This design was run with a modified .lib file in place of the original IHP SG13G2 PDK's. Gate delays, capacitances and power were changed (see the excerpt below), so these are not the results of the original IHP SG13G2. The PDK's .lef, .gds and wire RC files are unchanged.

`src/rtl/riscv_mem_pkg.sv`:
```
// Shared types and constants for the riscv_core memory responder.
// Holds the controller state enum, the fetch NOP and the fault cause codes.
package riscv_mem_pkg;

  typedef enum logic [1:0] {
    CLEAR = 2'd0,
    LOAD  = 2'd1,
    RUN   = 2'd2
  } mem_state_e;

  localparam logic [31:0] NOP_INSN = 32'h0000_0013;

  localparam logic [1:0] FAULT_NONE      = 2'd0;
  localparam logic [1:0] FAULT_IFETCH    = 2'd1;
  localparam logic [1:0] FAULT_DMISALIGN = 2'd2;
  localparam logic [1:0] FAULT_DRANGE    = 2'd3;

endpackage

```
`src/rtl/riscv_mem_responder_if.sv`:
```
// Core-side and loader-side signals of the memory responder.
// fault/fault_code exist only when MEM_FAULT_EN is defined.
interface riscv_mem_responder_if #(
  parameter int XLEN = 32
);
  logic            core_rst;
  logic [XLEN-1:0] i_addr;
  logic [XLEN-1:0] ir_data;
  logic [XLEN-1:0] d_addr;
  logic [XLEN-1:0] dw_data;
  logic            d_we;
  logic [XLEN-1:0] dr_data;
  // Load port: a word moves on every edge where ld_valid && ld_ready are both
  // high; ld_ready does not depend on ld_valid, and ld_valid may idle freely.
  logic            ld_valid;
  logic [XLEN-1:0] ld_data;
  logic            ld_last;
  logic            ld_ready;
`ifdef MEM_FAULT_EN
  logic            fault;
  logic [1:0]      fault_code;
`endif

  modport slave (
`ifdef MEM_FAULT_EN
    output fault, fault_code,
`endif
    output core_rst, ir_data, dr_data, ld_ready,
    input  i_addr, d_addr, dw_data, d_we, ld_valid, ld_data, ld_last
  );

  modport master (
`ifdef MEM_FAULT_EN
    input  fault, fault_code,
`endif
    input  core_rst, ir_data, dr_data, ld_ready,
    output i_addr, d_addr, dw_data, d_we, ld_valid, ld_data, ld_last
  );
endinterface

```
`src/rtl/riscv_word_ram.sv`:
```
// Word array with asynchronous read and synchronous write.
// A read of the word being written returns the old contents.
module riscv_word_ram #(
  parameter  int WIDTH = 32,
  parameter  int DEPTH = 32,
  localparam int AW    = $clog2(DEPTH)
) (
  input  logic             clk,
  input  logic             we_i,
  input  logic [AW-1:0]    waddr_i,
  input  logic [WIDTH-1:0] wdata_i,
  input  logic [AW-1:0]    raddr_i,
  output logic [WIDTH-1:0] rdata_o
);

  logic [WIDTH-1:0] mem_q [DEPTH];

  always_ff @(posedge clk) begin
    if (we_i) mem_q[waddr_i] <= wdata_i;
  end

  assign rdata_o = mem_q[raddr_i];

endmodule

```
`src/rtl/riscv_mem_responder.sv`:
```
// Instruction/data memory for riscv_core: zero-fills dmem, loads the program, then runs.
// Optional fault detection is enabled with the MEM_FAULT_EN macro.
module riscv_mem_responder
  import riscv_mem_pkg::*;
#(
  parameter int XLEN       = 32,
  parameter int IMEM_DEPTH = 32,
  parameter int DMEM_DEPTH = 32
) (
  input  logic                  clk,
  input  logic                  rst,
  riscv_mem_responder_if.slave  mem_io,
  output mem_state_e            state_o
);

  localparam int IAW = $clog2(IMEM_DEPTH);
  localparam int DAW = $clog2(DMEM_DEPTH);
  localparam logic [IAW-1:0] PTR_LAST = IAW'(IMEM_DEPTH - 1);
  localparam logic [DAW-1:0] CNT_LAST = DAW'(DMEM_DEPTH - 1);

  mem_state_e     state_q;
  logic [DAW-1:0] cnt_q;
  logic [IAW-1:0] ptr_q;
  logic           core_rst_q;

  logic [IAW-1:0]  i_idx;
  logic [DAW-1:0]  d_idx;
  logic            i_in_range, d_in_range, store_ok;
  logic            imem_we, dmem_we;
  logic [DAW-1:0]  dmem_waddr;
  logic [XLEN-1:0] dmem_wdata, imem_rdata, dmem_rdata;

  assign i_idx      = mem_io.i_addr[IAW+1:2];
  assign d_idx      = mem_io.d_addr[DAW+1:2];
  assign i_in_range = (mem_io.i_addr[XLEN-1:IAW+2] == '0);
  assign d_in_range = (mem_io.d_addr[XLEN-1:DAW+2] == '0);

  assign imem_we = !rst && (state_q == LOAD) && mem_io.ld_valid;

  // CLEAR owns the dmem write port; the core only gets it in RUN.
  always_comb begin
    dmem_we    = 1'b0;
    dmem_waddr = d_idx;
    dmem_wdata = mem_io.dw_data;
    if (!rst) begin
      case (state_q)
        CLEAR: begin
          dmem_we    = 1'b1;
          dmem_waddr = cnt_q;
          dmem_wdata = '0;
        end
        RUN:     dmem_we = mem_io.d_we && d_in_range && store_ok;
        default: dmem_we = 1'b0;
      endcase
    end
  end

  riscv_word_ram #(.WIDTH(XLEN), .DEPTH(IMEM_DEPTH)) u_imem (
    .clk     (clk),
    .we_i    (imem_we),
    .waddr_i (ptr_q),
    .wdata_i (mem_io.ld_data),
    .raddr_i (i_idx),
    .rdata_o (imem_rdata)
  );

  riscv_word_ram #(.WIDTH(XLEN), .DEPTH(DMEM_DEPTH)) u_dmem (
    .clk     (clk),
    .we_i    (dmem_we),
    .waddr_i (dmem_waddr),
    .wdata_i (dmem_wdata),
    .raddr_i (d_idx),
    .rdata_o (dmem_rdata)
  );

  // core_rst drops on the same edge that enters RUN.
  always_ff @(posedge clk) begin
    if (rst) begin
      state_q    <= CLEAR;
      cnt_q      <= '0;
      ptr_q      <= '0;
      core_rst_q <= 1'b1;
    end else begin
      case (state_q)
        CLEAR: begin
          cnt_q <= cnt_q + 1'b1;
          if (cnt_q == CNT_LAST) state_q <= LOAD;
        end
        LOAD: begin
          if (mem_io.ld_valid) begin
            ptr_q <= ptr_q + 1'b1;
            if (mem_io.ld_last || (ptr_q == PTR_LAST)) begin
              state_q    <= RUN;
              core_rst_q <= 1'b0;
            end
          end
        end
        RUN:     core_rst_q <= 1'b0;
        default: begin
          state_q    <= CLEAR;
          core_rst_q <= 1'b1;
        end
      endcase
    end
  end

  assign mem_io.core_rst = core_rst_q;
  assign mem_io.ld_ready = (state_q == LOAD);
  assign mem_io.ir_data  = ((state_q == RUN) && i_in_range) ? imem_rdata : XLEN'(NOP_INSN);
  assign mem_io.dr_data  = d_in_range ? dmem_rdata : '0;
  assign state_o         = state_q;

`ifdef MEM_FAULT_EN
  logic       fault_q;
  logic [1:0] fault_code_q, cause_d;

  // Priority: fetch cause over misaligned store over out-of-range store.
  always_comb begin
    cause_d = FAULT_NONE;
    if ((mem_io.i_addr[1:0] != 2'b00) || !i_in_range)            cause_d = FAULT_IFETCH;
    else if (mem_io.d_we && (mem_io.d_addr[1:0] != 2'b00))       cause_d = FAULT_DMISALIGN;
    else if (mem_io.d_we && !d_in_range)                         cause_d = FAULT_DRANGE;
  end

  always_ff @(posedge clk) begin
    if (rst) begin
      fault_q      <= 1'b0;
      fault_code_q <= FAULT_NONE;
    end else if ((state_q == RUN) && !fault_q && (cause_d != FAULT_NONE)) begin
      fault_q      <= 1'b1;
      fault_code_q <= cause_d;
    end
  end

  assign store_ok          = (mem_io.d_addr[1:0] == 2'b00);
  assign mem_io.fault      = fault_q;
  assign mem_io.fault_code = fault_code_q;
`else
  logic unused_byte_bits;
  assign unused_byte_bits = ^{mem_io.i_addr[1:0], mem_io.d_addr[1:0]};
  assign store_ok         = 1'b1;
`endif

endmodule

```
`src/flat_wrapper.sv`:
```
// flat-port wrapper written by rule: the top's interface ports become plain ports
module riscv_mem_responder_flat import riscv_mem_pkg::*;
#(
  parameter int XLEN       = 32,
  parameter int IMEM_DEPTH = 32,
  parameter int DMEM_DEPTH = 32
)
  (clk, rst, state_o, mem_io_core_rst, mem_io_ir_data, mem_io_dr_data, mem_io_ld_ready, mem_io_i_addr, mem_io_d_addr, mem_io_dw_data, mem_io_d_we, mem_io_ld_valid, mem_io_ld_data, mem_io_ld_last);
  riscv_mem_responder_if #(.XLEN(XLEN)) mem_io_i ();
  input  logic clk;
  input  logic rst;
  output mem_state_e state_o;
  output wire logic [$bits(mem_io_i.core_rst)-1:0] mem_io_core_rst;
  output wire logic [$bits(mem_io_i.ir_data)-1:0] mem_io_ir_data;
  output wire logic [$bits(mem_io_i.dr_data)-1:0] mem_io_dr_data;
  output wire logic [$bits(mem_io_i.ld_ready)-1:0] mem_io_ld_ready;
  input wire logic [$bits(mem_io_i.i_addr)-1:0] mem_io_i_addr;
  input wire logic [$bits(mem_io_i.d_addr)-1:0] mem_io_d_addr;
  input wire logic [$bits(mem_io_i.dw_data)-1:0] mem_io_dw_data;
  input wire logic [$bits(mem_io_i.d_we)-1:0] mem_io_d_we;
  input wire logic [$bits(mem_io_i.ld_valid)-1:0] mem_io_ld_valid;
  input wire logic [$bits(mem_io_i.ld_data)-1:0] mem_io_ld_data;
  input wire logic [$bits(mem_io_i.ld_last)-1:0] mem_io_ld_last;
  assign mem_io_core_rst = mem_io_i.core_rst;
  assign mem_io_ir_data = mem_io_i.ir_data;
  assign mem_io_dr_data = mem_io_i.dr_data;
  assign mem_io_ld_ready = mem_io_i.ld_ready;
  assign mem_io_i.i_addr = mem_io_i_addr;
  assign mem_io_i.d_addr = mem_io_d_addr;
  assign mem_io_i.dw_data = mem_io_dw_data;
  assign mem_io_i.d_we = mem_io_d_we;
  assign mem_io_i.ld_valid = mem_io_ld_valid;
  assign mem_io_i.ld_data = mem_io_ld_data;
  assign mem_io_i.ld_last = mem_io_ld_last;
  riscv_mem_responder #(.XLEN(XLEN), .IMEM_DEPTH(IMEM_DEPTH), .DMEM_DEPTH(DMEM_DEPTH)) u_core (.clk(clk), .rst(rst), .mem_io(mem_io_i), .state_o(state_o));
endmodule
```
`config.mk`:
```
export PLATFORM = ihp-sg13g2
export DESIGN_NAME = riscv_mem_responder_flat
export DESIGN_NICKNAME = d
export VERILOG_FILES = /design/src/rtl/riscv_mem_pkg.sv /design/src/rtl/riscv_mem_responder_if.sv /design/src/rtl/riscv_word_ram.sv /design/src/rtl/riscv_mem_responder.sv /design/src/flat_wrapper.sv
export SDC_FILE = /design/constraint.sdc
export NUM_CORES = 2
export LEC_CHECK = 0
export BUFFER_PORTS_ARGS = -buffer_cell sg13g2_buf_4
export CAP_MARGIN = 5
export CORE_ASPECT_RATIO = 0.9
export CORE_UTILIZATION = 61
export CTS_BUF_LIST = sg13g2_buf_16
export DETAILED_ROUTE_END_ITERATION = 16
export LIB_FILES = /design/modified/sg13g2_stdcell_typ_1p20V_25C.lib
export PLACE_DENSITY_LB_ADDON = 0.05
export SLEW_MARGIN = 5
export SYNTH_ARGS = -nofsm -noshare
export SYNTH_HDL_FRONTEND = slang
export SYNTH_SLANG_ARGS = --single-unit
```
`constraint.sdc`:
```
create_clock -name clk -period 1.5 [get_ports clk]
set_clock_uncertainty 0.05 [all_clocks]
set_input_delay 0.225 -clock clk [delete_from_list [all_inputs] [get_ports clk]]
set_output_delay 0.225 -clock clk [all_outputs]
set_load 0.01 [all_outputs]
```
`ihp-sg13g2_excerpts/config.mk`:
```
# From ihp-sg13g2/config.mk (excerpt)
# A value set with ?= is a default, which the design's own settings replace.
export DONT_USE_CELLS += \
sg13g2_lgcp_1 \
sg13g2_sighold \
sg13g2_slgcp_1 \
sg13g2_dfrbp_2
export MIN_ROUTING_LAYER    ?= Metal2
export MAX_ROUTING_LAYER    ?= Metal5
```
`ihp-sg13g2_excerpts/tech.lef`:
```
# From ihp-sg13g2/lef/sg13g2_tech.lef (excerpt)
LAYER Metal2
  TYPE ROUTING ;
  DIRECTION VERTICAL ;
  PITCH 0.48 ;
  WIDTH 0.20 ;
END Metal2
LAYER Metal3
  TYPE ROUTING ;
  DIRECTION HORIZONTAL ;
  PITCH 0.42 ;
  WIDTH 0.20 ;
END Metal3
LAYER Metal4
  TYPE ROUTING ;
  DIRECTION VERTICAL ;
  PITCH 0.48 ;
  WIDTH 0.20 ;
END Metal4
LAYER Metal5
  TYPE ROUTING ;
  DIRECTION HORIZONTAL ;
  PITCH 0.42 ;
  WIDTH 0.20 ;
END Metal5
# From ihp-sg13g2/lef/sg13g2_stdcell.lef (excerpt)
SITE CoreSite
  CLASS CORE ;
  SIZE 0.48 BY 3.78 ;
END CoreSite
```
`ihp-sg13g2_excerpts/setRC.tcl`:
```
# From ihp-sg13g2/setRC.tcl (excerpt)
# kohm/um and pF/um, for estimates until the routed wires are extracted.
set_layer_rc -layer Metal2 -resistance 2.53519E-03 -capacitance 1.69121E-04
set_layer_rc -layer Metal3 -resistance 1.54329E-03 -capacitance 1.82832E-04
set_layer_rc -layer Metal4 -resistance 6.31424E-04 -capacitance 1.66454E-04
set_layer_rc -layer Metal5 -resistance 6.84051E-04 -capacitance 8.57431E-05
set_wire_rc -signal -resistance 2.07259E-03 -capacitance 1.73072E-04
set_wire_rc -clock -resistance 2.48603E-03 -capacitance 1.44812E-04
```
`ihp-sg13g2_excerpts/modified/cells.lib`:
```
/* Modified .lib (not the original IHP SG13G2 values) */
/* Excerpt of the modified library that the flow read. Cells: for some kinds of gate, the type with
   the most total area after synthesis. Some cells of the worst setup path after synthesis are
   included. Delay tables are given for some arcs of that path, cut to the rows and columns near its
   slews and loads. Where several tables fit an arc's edges, the slowest sets its delay; tables that
   set no delay on this path are left out. Further tables are examples, with their first few index
   points only. Other cells, attributes and tables are omitted. */
/* /design/modified/sg13g2_stdcell_typ_1p20V_25C.lib (modified) */
library (sg13g2_stdcell_typ_1p20V_25C) {
  delay_model : table_lookup;
  capacitive_load_unit (1,pf);
  leakage_power_unit : "1pW";
  time_unit : "1ns";
  voltage_unit : "1V";
  input_threshold_pct_fall : 50;
  input_threshold_pct_rise : 50;
  nom_voltage : 1.2;
  output_threshold_pct_fall : 50;
  output_threshold_pct_rise : 50;
  slew_lower_threshold_pct_fall : 20;
  slew_lower_threshold_pct_rise : 20;
  slew_upper_threshold_pct_fall : 80;
  slew_upper_threshold_pct_rise : 80;
  power_lut_template (POWER_7x7ds1) {
    variable_1 : input_transition_time;
    variable_2 : total_output_net_capacitance;
  }
  lu_table_template (TIMING_DELAY_7x7ds1) {
    variable_1 : input_net_transition;
    variable_2 : total_output_net_capacitance;
  }
  power_lut_template (passive_POWER_7x1ds1) {
    variable_1 : input_transition_time;
  }
  cell (sg13g2_a221oi_1) {
    area : 14.5152;
    pin (Y) {
      direction : "output";
      function : "!((A1*A2)+(B1*B2)+C1)";
      timing () {
        related_pin : "A2";
        timing_sense : negative_unate;
        timing_type : combinational;
        when : "(A1 * B1 * !B2 * !C1)";
        cell_rise (TIMING_DELAY_7x7ds1) {
          index_1 ("0.0186, 0.0966");
          index_2 ("0.001, 0.0234");
          values ( \
            "0.096083, 0.257806", \
            "0.120599, 0.28334" \
          );
        }
      }
    }
    pin (A1) {
      direction : "input";
      capacitance : 0.0025809;
      rise_capacitance : 0.00255889;
      fall_capacitance : 0.00260291;
    }
    pin (A2) {
      direction : "input";
      capacitance : 0.00261215;
      rise_capacitance : 0.00265416;
      fall_capacitance : 0.00257015;
    }
    pin (B1) {
      direction : "input";
      capacitance : 0.00254434;
      rise_capacitance : 0.0025371;
      fall_capacitance : 0.00255158;
    }
    pin (B2) {
      direction : "input";
      capacitance : 0.00262791;
      rise_capacitance : 0.00268417;
      fall_capacitance : 0.00257167;
    }
    pin (C1) {
      direction : "input";
      capacitance : 0.00248463;
      rise_capacitance : 0.00255203;
      fall_capacitance : 0.00241723;
    }
  }
  cell (sg13g2_a22oi_1) {
    area : 10.8486;
    cell_leakage_power : 127.756;
    pin (Y) {
      direction : "output";
      function : "!((A1*A2)+(B1*B2))";
    }
    pin (A1) {
      direction : "input";
      capacitance : 0.00270014;
      rise_capacitance : 0.0026801;
      fall_capacitance : 0.00272019;
    }
    pin (A2) {
      direction : "input";
      capacitance : 0.00269325;
      rise_capacitance : 0.00273794;
      fall_capacitance : 0.00264857;
    }
    pin (B1) {
      direction : "input";
      capacitance : 0.00264295;
      rise_capacitance : 0.00276229;
      fall_capacitance : 0.00252361;
    }
    pin (B2) {
      direction : "input";
      capacitance : 0.00262339;
      rise_capacitance : 0.00267855;
      fall_capacitance : 0.00256824;
    }
  }
  cell (sg13g2_and2_1) {
    area : 9.072;
    cell_leakage_power : 115.592;
    pin (X) {
      direction : "output";
      function : "(A*B)";
      timing () {
        related_pin : "A";
        timing_sense : positive_unate;
        timing_type : combinational;
        cell_rise (TIMING_DELAY_7x7ds1) {
          index_1 ("0.0186, 0.0966");
          index_2 ("0.001, 0.0234");
          values ( \
            "0.0583418, 0.118872", \
            "0.0866687, 0.148056" \
          );
        }
      }
    }
    pin (A) {
      direction : "input";
      capacitance : 0.00264426;
      rise_capacitance : 0.00264614;
      fall_capacitance : 0.00264237;
    }
    pin (B) {
      direction : "input";
      capacitance : 0.00263756;
      rise_capacitance : 0.00269308;
      fall_capacitance : 0.00258205;
    }
  }
  cell (sg13g2_buf_2) {
    area : 9.072;
    pin (X) {
      direction : "output";
      function : "A";
      timing () {
        related_pin : "A";
        timing_sense : positive_unate;
        timing_type : combinational;
        cell_rise (TIMING_DELAY_7x7ds1) {
          index_1 ("0.0186, 0.0966");
          index_2 ("0.001, 0.0468, 0.078, 0.1296");
          values ( \
            "0.0342017, 0.0769832, 0.10368, 0.14757", \
            "0.0570401, 0.100481, 0.127148, 0.171008" \
          );
        }
      }
    }
    pin (A) {
      direction : "input";
      capacitance : 0.00259307;
      rise_capacitance : 0.00263637;
      fall_capacitance : 0.00254976;
    }
  }
  cell (sg13g2_buf_4) {
    area : 14.5152;
    pin (X) {
      direction : "output";
      function : "A";
      timing () {
        related_pin : "A";
        timing_sense : positive_unate;
        timing_type : combinational;
        cell_rise (TIMING_DELAY_7x7ds1) {
          index_1 ("0.0186, 0.0966");
          index_2 ("0.001, 0.0936");
          values ( \
            "0.0432262, 0.0893479", \
            "0.0686628, 0.115506" \
          );
        }
      }
    }
    pin (A) {
      direction : "input";
      capacitance : 0.00366513;
      rise_capacitance : 0.00382061;
      fall_capacitance : 0.00350966;
    }
  }
  cell (sg13g2_buf_8) {
    area : 23.5872;
    cell_leakage_power : 602.64;
    pin (X) {
      direction : "output";
      function : "A";
      internal_power () {
        related_pin : "A";
        rise_power (POWER_7x7ds1) {
          index_1 ("0.0186, 0.0966");
          index_2 ("0.001, 0.1872, 0.312");
          values ( \
            "0.0280486, 0.0312564, 0.0314187", \
            "0.027496, 0.0297158, 0.0304833" \
          );
        }
      }
    }
    pin (A) {
      direction : "input";
      capacitance : 0.00848012;
      rise_capacitance : 0.00862176;
      fall_capacitance : 0.00833849;
    }
  }
  cell (sg13g2_dfrbpq_1) {
    area : 48.9888;
    cell_leakage_power : 296.099;
    pin (Q) {
      direction : "output";
      function : "IQ";
      timing () {
        related_pin : "CLK";
        timing_sense : non_unate;
        timing_type : rising_edge;
        cell_rise (TIMING_DELAY_7x7ds1) {
          index_1 ("0.0186, 0.0966");
          index_2 ("0.001, 0.0234, 0.039");
          values ( \
            "0.0969134, 0.137365, 0.164221", \
            "0.120207, 0.161015, 0.187943" \
          );
        }
      }
    }
    pin (CLK) {
      direction : "input";
      capacitance : 0.00254811;
      rise_capacitance : 0.0027318;
      fall_capacitance : 0.00233379;
      internal_power () {
        rise_power (passive_POWER_7x1ds1) {
          index_1 ("0.0186, 0.0966, 0.174");
          values ( \
            "0.0123724, 0.0119398, 0.0119693" \
          );
        }
      }
    }
    pin (D) {
      direction : "input";
      capacitance : 0.00130605;
      rise_capacitance : 0.00129677;
      fall_capacitance : 0.00131534;
    }
    pin (RESET_B) {
      direction : "input";
      capacitance : 0.00467973;
      rise_capacitance : 0.00468886;
      fall_capacitance : 0.00467211;
    }
    ff (IQ,IQN) {
      clear : "RESET_B'";
      clocked_on : "CLK";
      next_state : "D";
    }
  }
  cell (sg13g2_inv_1) {
    area : 5.4432;
    cell_leakage_power : 48.5125;
    pin (Y) {
      direction : "output";
      function : "!(A)";
      timing () {
        related_pin : "A";
        timing_sense : negative_unate;
        timing_type : combinational;
        cell_rise (TIMING_DELAY_7x7ds1) {
          index_1 ("0.0186, 0.0966");
          index_2 ("0.001, 0.0234, 0.039");
          values ( \
            "0.0183026, 0.0755582, 0.114042", \
            "0.0354517, 0.113367, 0.153384" \
          );
        }
      }
    }
    pin (A) {
      direction : "input";
      capacitance : 0.00200722;
      rise_capacitance : 0.00204344;
      fall_capacitance : 0.001971;
    }
  }
  cell (sg13g2_mux2_1) {
    area : 18.144;
    cell_leakage_power : 128.096;
    pin (X) {
      direction : "output";
      function : "(!S*A0)+(S*A1)";
      internal_power () {
        related_pin : "S";
        rise_power (POWER_7x7ds1) {
          index_1 ("0.0186, 0.0966, 0.174");
          index_2 ("0.001, 0.0234");
          values ( \
            "0.00962138, 0.0100248", \
            "0.00952456, 0.00990753", \
            "0.00949148, 0.00979941" \
          );
        }
      }
    }
    pin (A0) {
      direction : "input";
      capacitance : 0.00289177;
      rise_capacitance : 0.00293593;
      fall_capacitance : 0.0028476;
    }
    pin (A1) {
      direction : "input";
      capacitance : 0.00299999;
      rise_capacitance : 0.00304398;
      fall_capacitance : 0.00295601;
    }
    pin (S) {
      direction : "input";
      capacitance : 0.00525232;
      rise_capacitance : 0.00530045;
      fall_capacitance : 0.00520419;
    }
  }
  cell (sg13g2_mux4_1) {
    area : 38.1024;
    pin (X) {
      direction : "output";
      function : "(A0*(!S0*!S1))+(A1*(S0*!S1))+(A2*(!S0*S1))+(A3*(S0*S1))";
      timing () {
        related_pin : "S0";
        timing_sense : negative_unate;
        timing_type : combinational;
        when : "(A2 * !A3 * S1)";
        cell_fall (TIMING_DELAY_7x7ds1) {
          index_1 ("0.0186, 0.0966");
          index_2 ("0.001, 0.0234");
          values ( \
            "0.163661, 0.231654", \
            "0.19692, 0.264794" \
          );
        }
      }
    }
    pin (A0) {
      direction : "input";
      capacitance : 0.0028937;
      rise_capacitance : 0.00293892;
      fall_capacitance : 0.00284848;
    }
    pin (A1) {
      direction : "input";
      capacitance : 0.00287013;
      rise_capacitance : 0.00291257;
      fall_capacitance : 0.0028277;
    }
    pin (A2) {
      direction : "input";
      capacitance : 0.00289229;
      rise_capacitance : 0.00293571;
      fall_capacitance : 0.00284887;
    }
    pin (A3) {
      direction : "input";
      capacitance : 0.00295652;
      rise_capacitance : 0.00299873;
      fall_capacitance : 0.00291431;
    }
    pin (S0) {
      direction : "input";
      capacitance : 0.00857873;
      rise_capacitance : 0.0102239;
      fall_capacitance : 0.00693358;
    }
    pin (S1) {
      direction : "input";
      capacitance : 0.00521877;
      rise_capacitance : 0.00527623;
      fall_capacitance : 0.00516131;
    }
  }
  cell (sg13g2_nand2b_1) {
    area : 9.072;
    cell_leakage_power : 73.3123;
    pin (Y) {
      direction : "output";
      function : "!(!A_N*B)";
    }
    pin (A_N) {
      direction : "input";
      capacitance : 0.00179374;
      rise_capacitance : 0.00181768;
      fall_capacitance : 0.00176981;
    }
    pin (B) {
      direction : "input";
      capacitance : 0.0024203;
      rise_capacitance : 0.00251497;
      fall_capacitance : 0.00232563;
    }
  }
  cell (sg13g2_nand3_1) {
    area : 9.072;
    pin (Y) {
      direction : "output";
      function : "!(A*B*C)";
      timing () {
        related_pin : "B";
        timing_sense : negative_unate;
        timing_type : combinational;
        cell_fall (TIMING_DELAY_7x7ds1) {
          index_1 ("0.0186, 0.0966, 0.174");
          index_2 ("0.001, 0.0234");
          values ( \
            "0.0453176, 0.160347", \
            "0.0674058, 0.189605", \
            "0.0819714, 0.216419" \
          );
        }
      }
    }
    pin (A) {
      direction : "input";
      capacitance : 0.00230382;
      rise_capacitance : 0.00233259;
      fall_capacitance : 0.00227504;
    }
    pin (B) {
      direction : "input";
      capacitance : 0.00240759;
      rise_capacitance : 0.00249193;
      fall_capacitance : 0.00232326;
    }
    pin (C) {
      direction : "input";
      capacitance : 0.00238334;
      rise_capacitance : 0.0024802;
      fall_capacitance : 0.00228647;
    }
  }
  cell (sg13g2_nor2_1) {
    area : 7.2576;
    cell_leakage_power : 54.7295;
    pin (Y) {
      direction : "output";
      function : "!(A+B)";
      timing () {
        related_pin : "A";
        timing_sense : negative_unate;
        timing_type : combinational;
        cell_rise (TIMING_DELAY_7x7ds1) {
          index_1 ("0.0186, 0.0966");
          index_2 ("0.001, 0.0234");
          values ( \
            "0.0247493, 0.102021", \
            "0.0387103, 0.120384" \
          );
        }
      }
    }
    pin (A) {
      direction : "input";
      capacitance : 0.00215888;
      rise_capacitance : 0.00213865;
      fall_capacitance : 0.00217912;
    }
    pin (B) {
      direction : "input";
      capacitance : 0.00207253;
      rise_capacitance : 0.00212487;
      fall_capacitance : 0.00202019;
    }
  }
  cell (sg13g2_o21ai_1) {
    area : 9.072;
    cell_leakage_power : 78.5168;
    pin (Y) {
      direction : "output";
      function : "!((A1+A2)*B1)";
      timing () {
        related_pin : "A1";
        timing_sense : negative_unate;
        timing_type : combinational;
        cell_rise (TIMING_DELAY_7x7ds1) {
          index_1 ("0.0186, 0.0966, 0.174");
          index_2 ("0.001, 0.0234");
          values ( \
            "0.051468, 0.172193", \
            "0.0734182, 0.197145", \
            "0.0876907, 0.218499" \
          );
        }
      }
    }
    pin (A1) {
      direction : "input";
      capacitance : 0.00330412;
      rise_capacitance : 0.0033949;
      fall_capacitance : 0.00321334;
    }
    pin (A2) {
      direction : "input";
      capacitance : 0.00327379;
      rise_capacitance : 0.00345699;
      fall_capacitance : 0.00309059;
    }
    pin (B1) {
      direction : "input";
      capacitance : 0.00314544;
      rise_capacitance : 0.00323363;
      fall_capacitance : 0.00305725;
    }
  }
  cell (sg13g2_or2_1) {
    area : 9.072;
    cell_leakage_power : 96.5118;
    pin (X) {
      direction : "output";
      function : "(A+B)";
      timing () {
        related_pin : "A";
        timing_sense : positive_unate;
        timing_type : combinational;
        cell_rise (TIMING_DELAY_7x7ds1) {
          index_1 ("0.0186, 0.0966, 0.174");
          index_2 ("0.001, 0.0234, 0.039");
          values ( \
            "0.032129, 0.0697344, 0.0944912", \
            "0.0533123, 0.091216, 0.116003", \
            "0.0669733, 0.105372, 0.130136" \
          );
        }
      }
    }
    pin (A) {
      direction : "input";
      capacitance : 0.00224656;
      rise_capacitance : 0.00223796;
      fall_capacitance : 0.00225515;
    }
    pin (B) {
      direction : "input";
      capacitance : 0.00209038;
      rise_capacitance : 0.00213755;
      fall_capacitance : 0.0020432;
    }
  }
  cell (sg13g2_tiehi) {
    area : 7.2576;
    cell_leakage_power : 52.8402;
    pin (L_HI) {
      direction : "output";
      function : "1";
    }
  }
  cell (sg13g2_xnor2_1) {
    area : 14.5152;
    cell_leakage_power : 134.389;
    pin (Y) {
      direction : "output";
      function : "!(A^B)";
      timing () {
        related_pin : "A";
        timing_sense : non_unate;
        timing_type : combinational;
        cell_rise (TIMING_DELAY_7x7ds1) {
          index_1 ("0.0186, 0.0966");
          index_2 ("0.001, 0.0234");
          values ( \
            "0.0484125, 0.165909", \
            "0.0729246, 0.194539" \
          );
        }
      }
    }
    pin (A) {
      direction : "input";
      capacitance : 0.00545314;
      rise_capacitance : 0.00548533;
      fall_capacitance : 0.00542094;
    }
    pin (B) {
      direction : "input";
      capacitance : 0.00493566;
      rise_capacitance : 0.00495632;
      fall_capacitance : 0.004915;
    }
  }
}
```
# results with the modified .lib
Use of the excerpt's cells after synthesis
- instances and area (cell ; number ; total area (um^2)):
    dfrbpq_1 ; 2061 ; 100965.9
    mux2_1 ; 1977 ; 35870.7
    mux4_1 ; 507 ; 19317.9
    buf_8 ; 167 ; 3939.1
    nor2_1 ; 284 ; 2061.2
    o21ai_1 ; 210 ; 1905.1
    buf_4 ; 110 ; 1596.7
    buf_2 ; 164 ; 1487.8
    nand2b_1 ; 161 ; 1460.6
    a22oi_1 ; 85 ; 922.1
    a221oi_1 ; 23 ; 333.8
    or2_1 ; 19 ; 172.4
    and2_1 ; 13 ; 117.9
    inv_1 ; 20 ; 108.9
    nand3_1 ; 12 ; 108.9
    xnor2_1 ; 6 ; 87.1
    tiehi ; 1 ; 7.3
    other types (25) ; 697 ; 7076.2
    total ; 6517 ; 177539.5

Worst setup path after synthesis, arc by arc
No wires, ideal clock.
- kind: input -> output
- arrival at the input port: 0.2250 ns
- arc by arc (cell ; timing arc ; edge in and out ; input slew (ns) ; fanout ; output load (pF) ; cell delay (ns) ; output arrival (ns)):
    buf_2 ; A -> X ; rise -> rise ; 0.0000 ; 5 ; 0.0292 ; 0.0550 ; 0.2800
    buf_4 ; A -> X ; rise -> rise ; 0.0423 ; 8 ; 0.0374 ; 0.0692 ; 0.3492
    buf_2 ; A -> X ; rise -> rise ; 0.0332 ; 8 ; 0.0474 ; 0.0819 ; 0.4311
    buf_2 ; A -> X ; rise -> rise ; 0.0643 ; 10 ; 0.0725 ; 0.1127 ; 0.5438
    mux4_1 ; S0 -> X ; rise -> fall ; 0.0952 ; 1 ; 0.0026 ; 0.2011 ; 0.7449
    a221oi_1 ; A2 -> Y ; fall -> rise ; 0.0314 ; 1 ; 0.0025 ; 0.1109 ; 0.8558
    nand3_1 ; B -> Y ; rise -> fall ; 0.0818 ; 1 ; 0.0100 ; 0.1118 ; 0.9675
- arrival: 0.9675 ns
- data required time: 1.2250 ns
- path slack: 0.2575 ns

# results with the modified .lib
==> results.py <==
metrics = {
    "routing": {
        "wirelength_mm": 374,
        "drt_iter0_drc": 2917,
        "wl_per_cell_um": 39.0,
        "drc_errors": 0,
        "dr_total_vias": 58900,
        "ant_nets": 0,
        "dr.pass1.iters": 5,
        "vias_per_cell": 6.14,
    },
    "die": {
        "core_area_um2": 290000,
        "nWellTaps": 0,
        "start_util_pct": 61.2,
        "io_pins": 201,
        "die_x_um": 604,
        "dieArea_um2": 330000,
        "dieHeight_um": 547,
        "row_count": 135,
    },
    "yosys": {
        "synth.most_common_cell": "dfrbpq_1",
        "synth.distinct_cells": 42,
        "synth_area_leader_cell": "dfrbpq_1",
        "ys_seq_area_share_pct": 56.9,
        "ys_warn_count": 1,
        "synth_common_cells": "dfrbpq_1 (2061), mux2_1 (1977), mux4_1 (507)",
        "syn_avg_cell_area_um2": 27.2,
        "synth_area_leaders": "dfrbpq_1 (57%), mux2_1 (20%), mux4_1 (11%)",
        "syn_inst": 6517,
        "synth_top_area_share_pct": 56.9,
        "synth_top_flop_cell": "dfrbpq_1",
        "syn_area_um2": 178000,
        "ys_ff_latch": 2061,
    },
    "clocking": {
        "cts_htree_levels": 6,
        "cts.sinks": 2061,
        "clk_latency_ns": 0.26,
        "cts_max_path_buffers": 4,
        "cts_tree": "built",
        "clockRootBuffer": "buf_16",
        "cts-buffers-inserted": 339,
        "clk_pin_slew_ns": 0.01,
    },
    "worst_setup_path": {
        "cp-start-kind": "input port",
        "worst_ep_arrival_time_ns": 1.21,
        "critPathMaxFanout": 5,
        "critPathCaptureType": "output port",
        "worstSetupPathType": "in -> out",
        "cp.required_ns": 1.22,
    },
    "placed_design": {
        "place_congestion": 0.481,
        "dpl.hpwl_mm": 281,
        "pre_cts_slack_ns": -0.150,
        "place_area_um2": 197000,
        "portBuffers": 196,
    },
    "sta": {
        "relSlewSlack_pct": 85.3,
        "tns_ns": 0,
        "clock.fmax_ghz": 0.673,
        "post-route-period-util_pct": 99.0,
        "setup_violations": 0,
        "drv_fanout": 1,
        "maxSlewViolCount": 0,
        "rsz0062_at_grt": "true",
        "hold_violations": 0,
        "whs_ns": 0.116,
        "tightest_slew_ns": 0.369,
        "worst_slack_ns": 0.0148,
        "min_period_ns": 1.49,
    },
    "finish": {
        "num_antenna_cells": 0,
        "syn_to_final_growth_pct": 20.8,
        "final_cell_area_um2": 214000,
        "finalNetCount": 9718,
        "seq_area_um2": 101000,
        "drive_above_1_share_pct": 12.3,
        "multi_input_area_um2": 66300,
        "fillers": 11100,
    },
    "power_and_ir_drop": {
        "p_sw_share_pct": 15.0,
        "power.internal_mw": 118,
        "power.leakage_nw": 5200,
        "seqPwrFrac_pct": 64.4,
        "pwr-share-clk_pct": 30.1,
        "p_total_mw": 139,
        "ir_worst_vdd_mv": 19.2,
        "switchingPower_mw": 20.8,
        "p_per_area_nw_per_um2": 649,
        "combPwrFrac_pct": 5.5,
    },
    "global_routing": {
        "grt_pass1_wl_mm": 541,
        "overflow": 0,
        "grt_max_degree": 17,
        "grt_pass1_vias": 64300,
        "grt.total_usage_pct": 14.3,
        "antenna_found_initial": 0,
    },
    "run_status": {
        "violations": "max-fanout violations",
        "status": "finished with violations",
    },
    "flow_run": {
        "maxCapViolCount": 0,
    },
    "worst_hold_path": {
        "min_path_type": "in -> reg",
    },
}
## metrics by stage
stage,utilization (%),std cells
after floorplan,-,8577
after global placement,67.8,9166
after detailed placement,67.8,9166
after CTS,73.8,9577
after global routing,73.9,9590
final,73.9,9590
## routing by layer
layer	global-route usage, %	routed length, um	vias to the layer above
Metal2	31.2	182000	28000
Metal3	26.0	185000	890
Metal1	-	-	30000
Metal4	0.140	6450	27
Metal5	0.0307	402	-
## final timing paths
path,from,depth (start not counted),end,slack (ns)
max,mem_io_d_addr[31],13,mem_io_dr_data[23],0.01
min reg2reg,u_core.u_dmem.mem_q[25][6],2,u_core.u_dmem.mem_q[25][6],0.14
min,mem_io_dw_data[24],3,u_core.u_dmem.mem_q[24][24],0.12
max reg2reg,u_core.state_o[0],10,u_core.u_dmem.mem_q[22][28],0.09
## cell families after synthesis
logic type                after synthesis  synth area share, %
muxes                                2485                 31.1
and+or+nand+nor                       773                 3.76
DFF                                  2061                 56.9
AOI/OAI and AO/OA                     393                 2.23
buffers and inverters                 794                 5.96
xor gates and xnor gates               10               0.0818
other                                   1              0.00409
## cell type report
cell class	count	share of cell area (%)
clock buffer	345	7.30
clock inverter	1	0.00508
inverter	20	0.0533
multi-input combinational	3661	30.9
sequential	2061	47.1
tie	2061	6.98
timing repair buffer	1441	7.64
## cell usage in the layout (no fill, tap or decap), types with 210 or more instances in the layout
master | synthesis | layout
buf_2 | 164 | 282
dfrbpq_1 | 2061 | 2061
buf_4 | 110 | 316
o21ai_1 | 210 | 210
mux2_1 | 1977 | 1977
buf_16 | 27 | 355
nor2_1 | 284 | 263
buf_1 | 306 | 641
mux4_1 | 507 | 507
tiehi | 1 | 2061
## power by group through the flow
stage	clock (mW)	combinational [mW]	sequential (mW)
after CTS	41.8	7.51	89.6
final	41.9	7.66	89.6
after global placement	0	7.25	89.9
after detailed placement	0	7.36	90.0
after floorplan	0	5.79	89.5
after global routing	43.8	8.21	89.8
## critical path, cell delays in order
cell and delay [ns]:
buf_16 0.03, nor4_2 0.07, nand4_1 0.21, buf_2 0.09
buf_1 0.04, nand2b_2 0.09, buf_8 0.05, buf_16 0.05
nor3_2 0.04, o21ai_1 0.07, buf_2 0.07, nor3_2 0.09
buf_4 0.07
## flip-flops by register name, indices dropped and copies added, names as in the netlist
| signal | count |
|---|---|
| u_core.mem_io.core_rst | 1 |
| u_core.u_imem.mem_q | 1024 |
| u_core.u_dmem.mem_q | 1024 |
| u_core.state_o | 2 |
| u_core.ptr_q | 5 |
| u_core.cnt_q | 5 |
## timing repair
item | in CTS | in global routing
setup buffers | 14 | 17
resized for setup | 92 | 54
hold buffers | 54 | 1
hold endpoints to repair | 189 | 1
setup endpoints to repair | 57 | 101
pin swaps | 19 | 35
No activity file was read; power rests on OpenSTA's default activity.
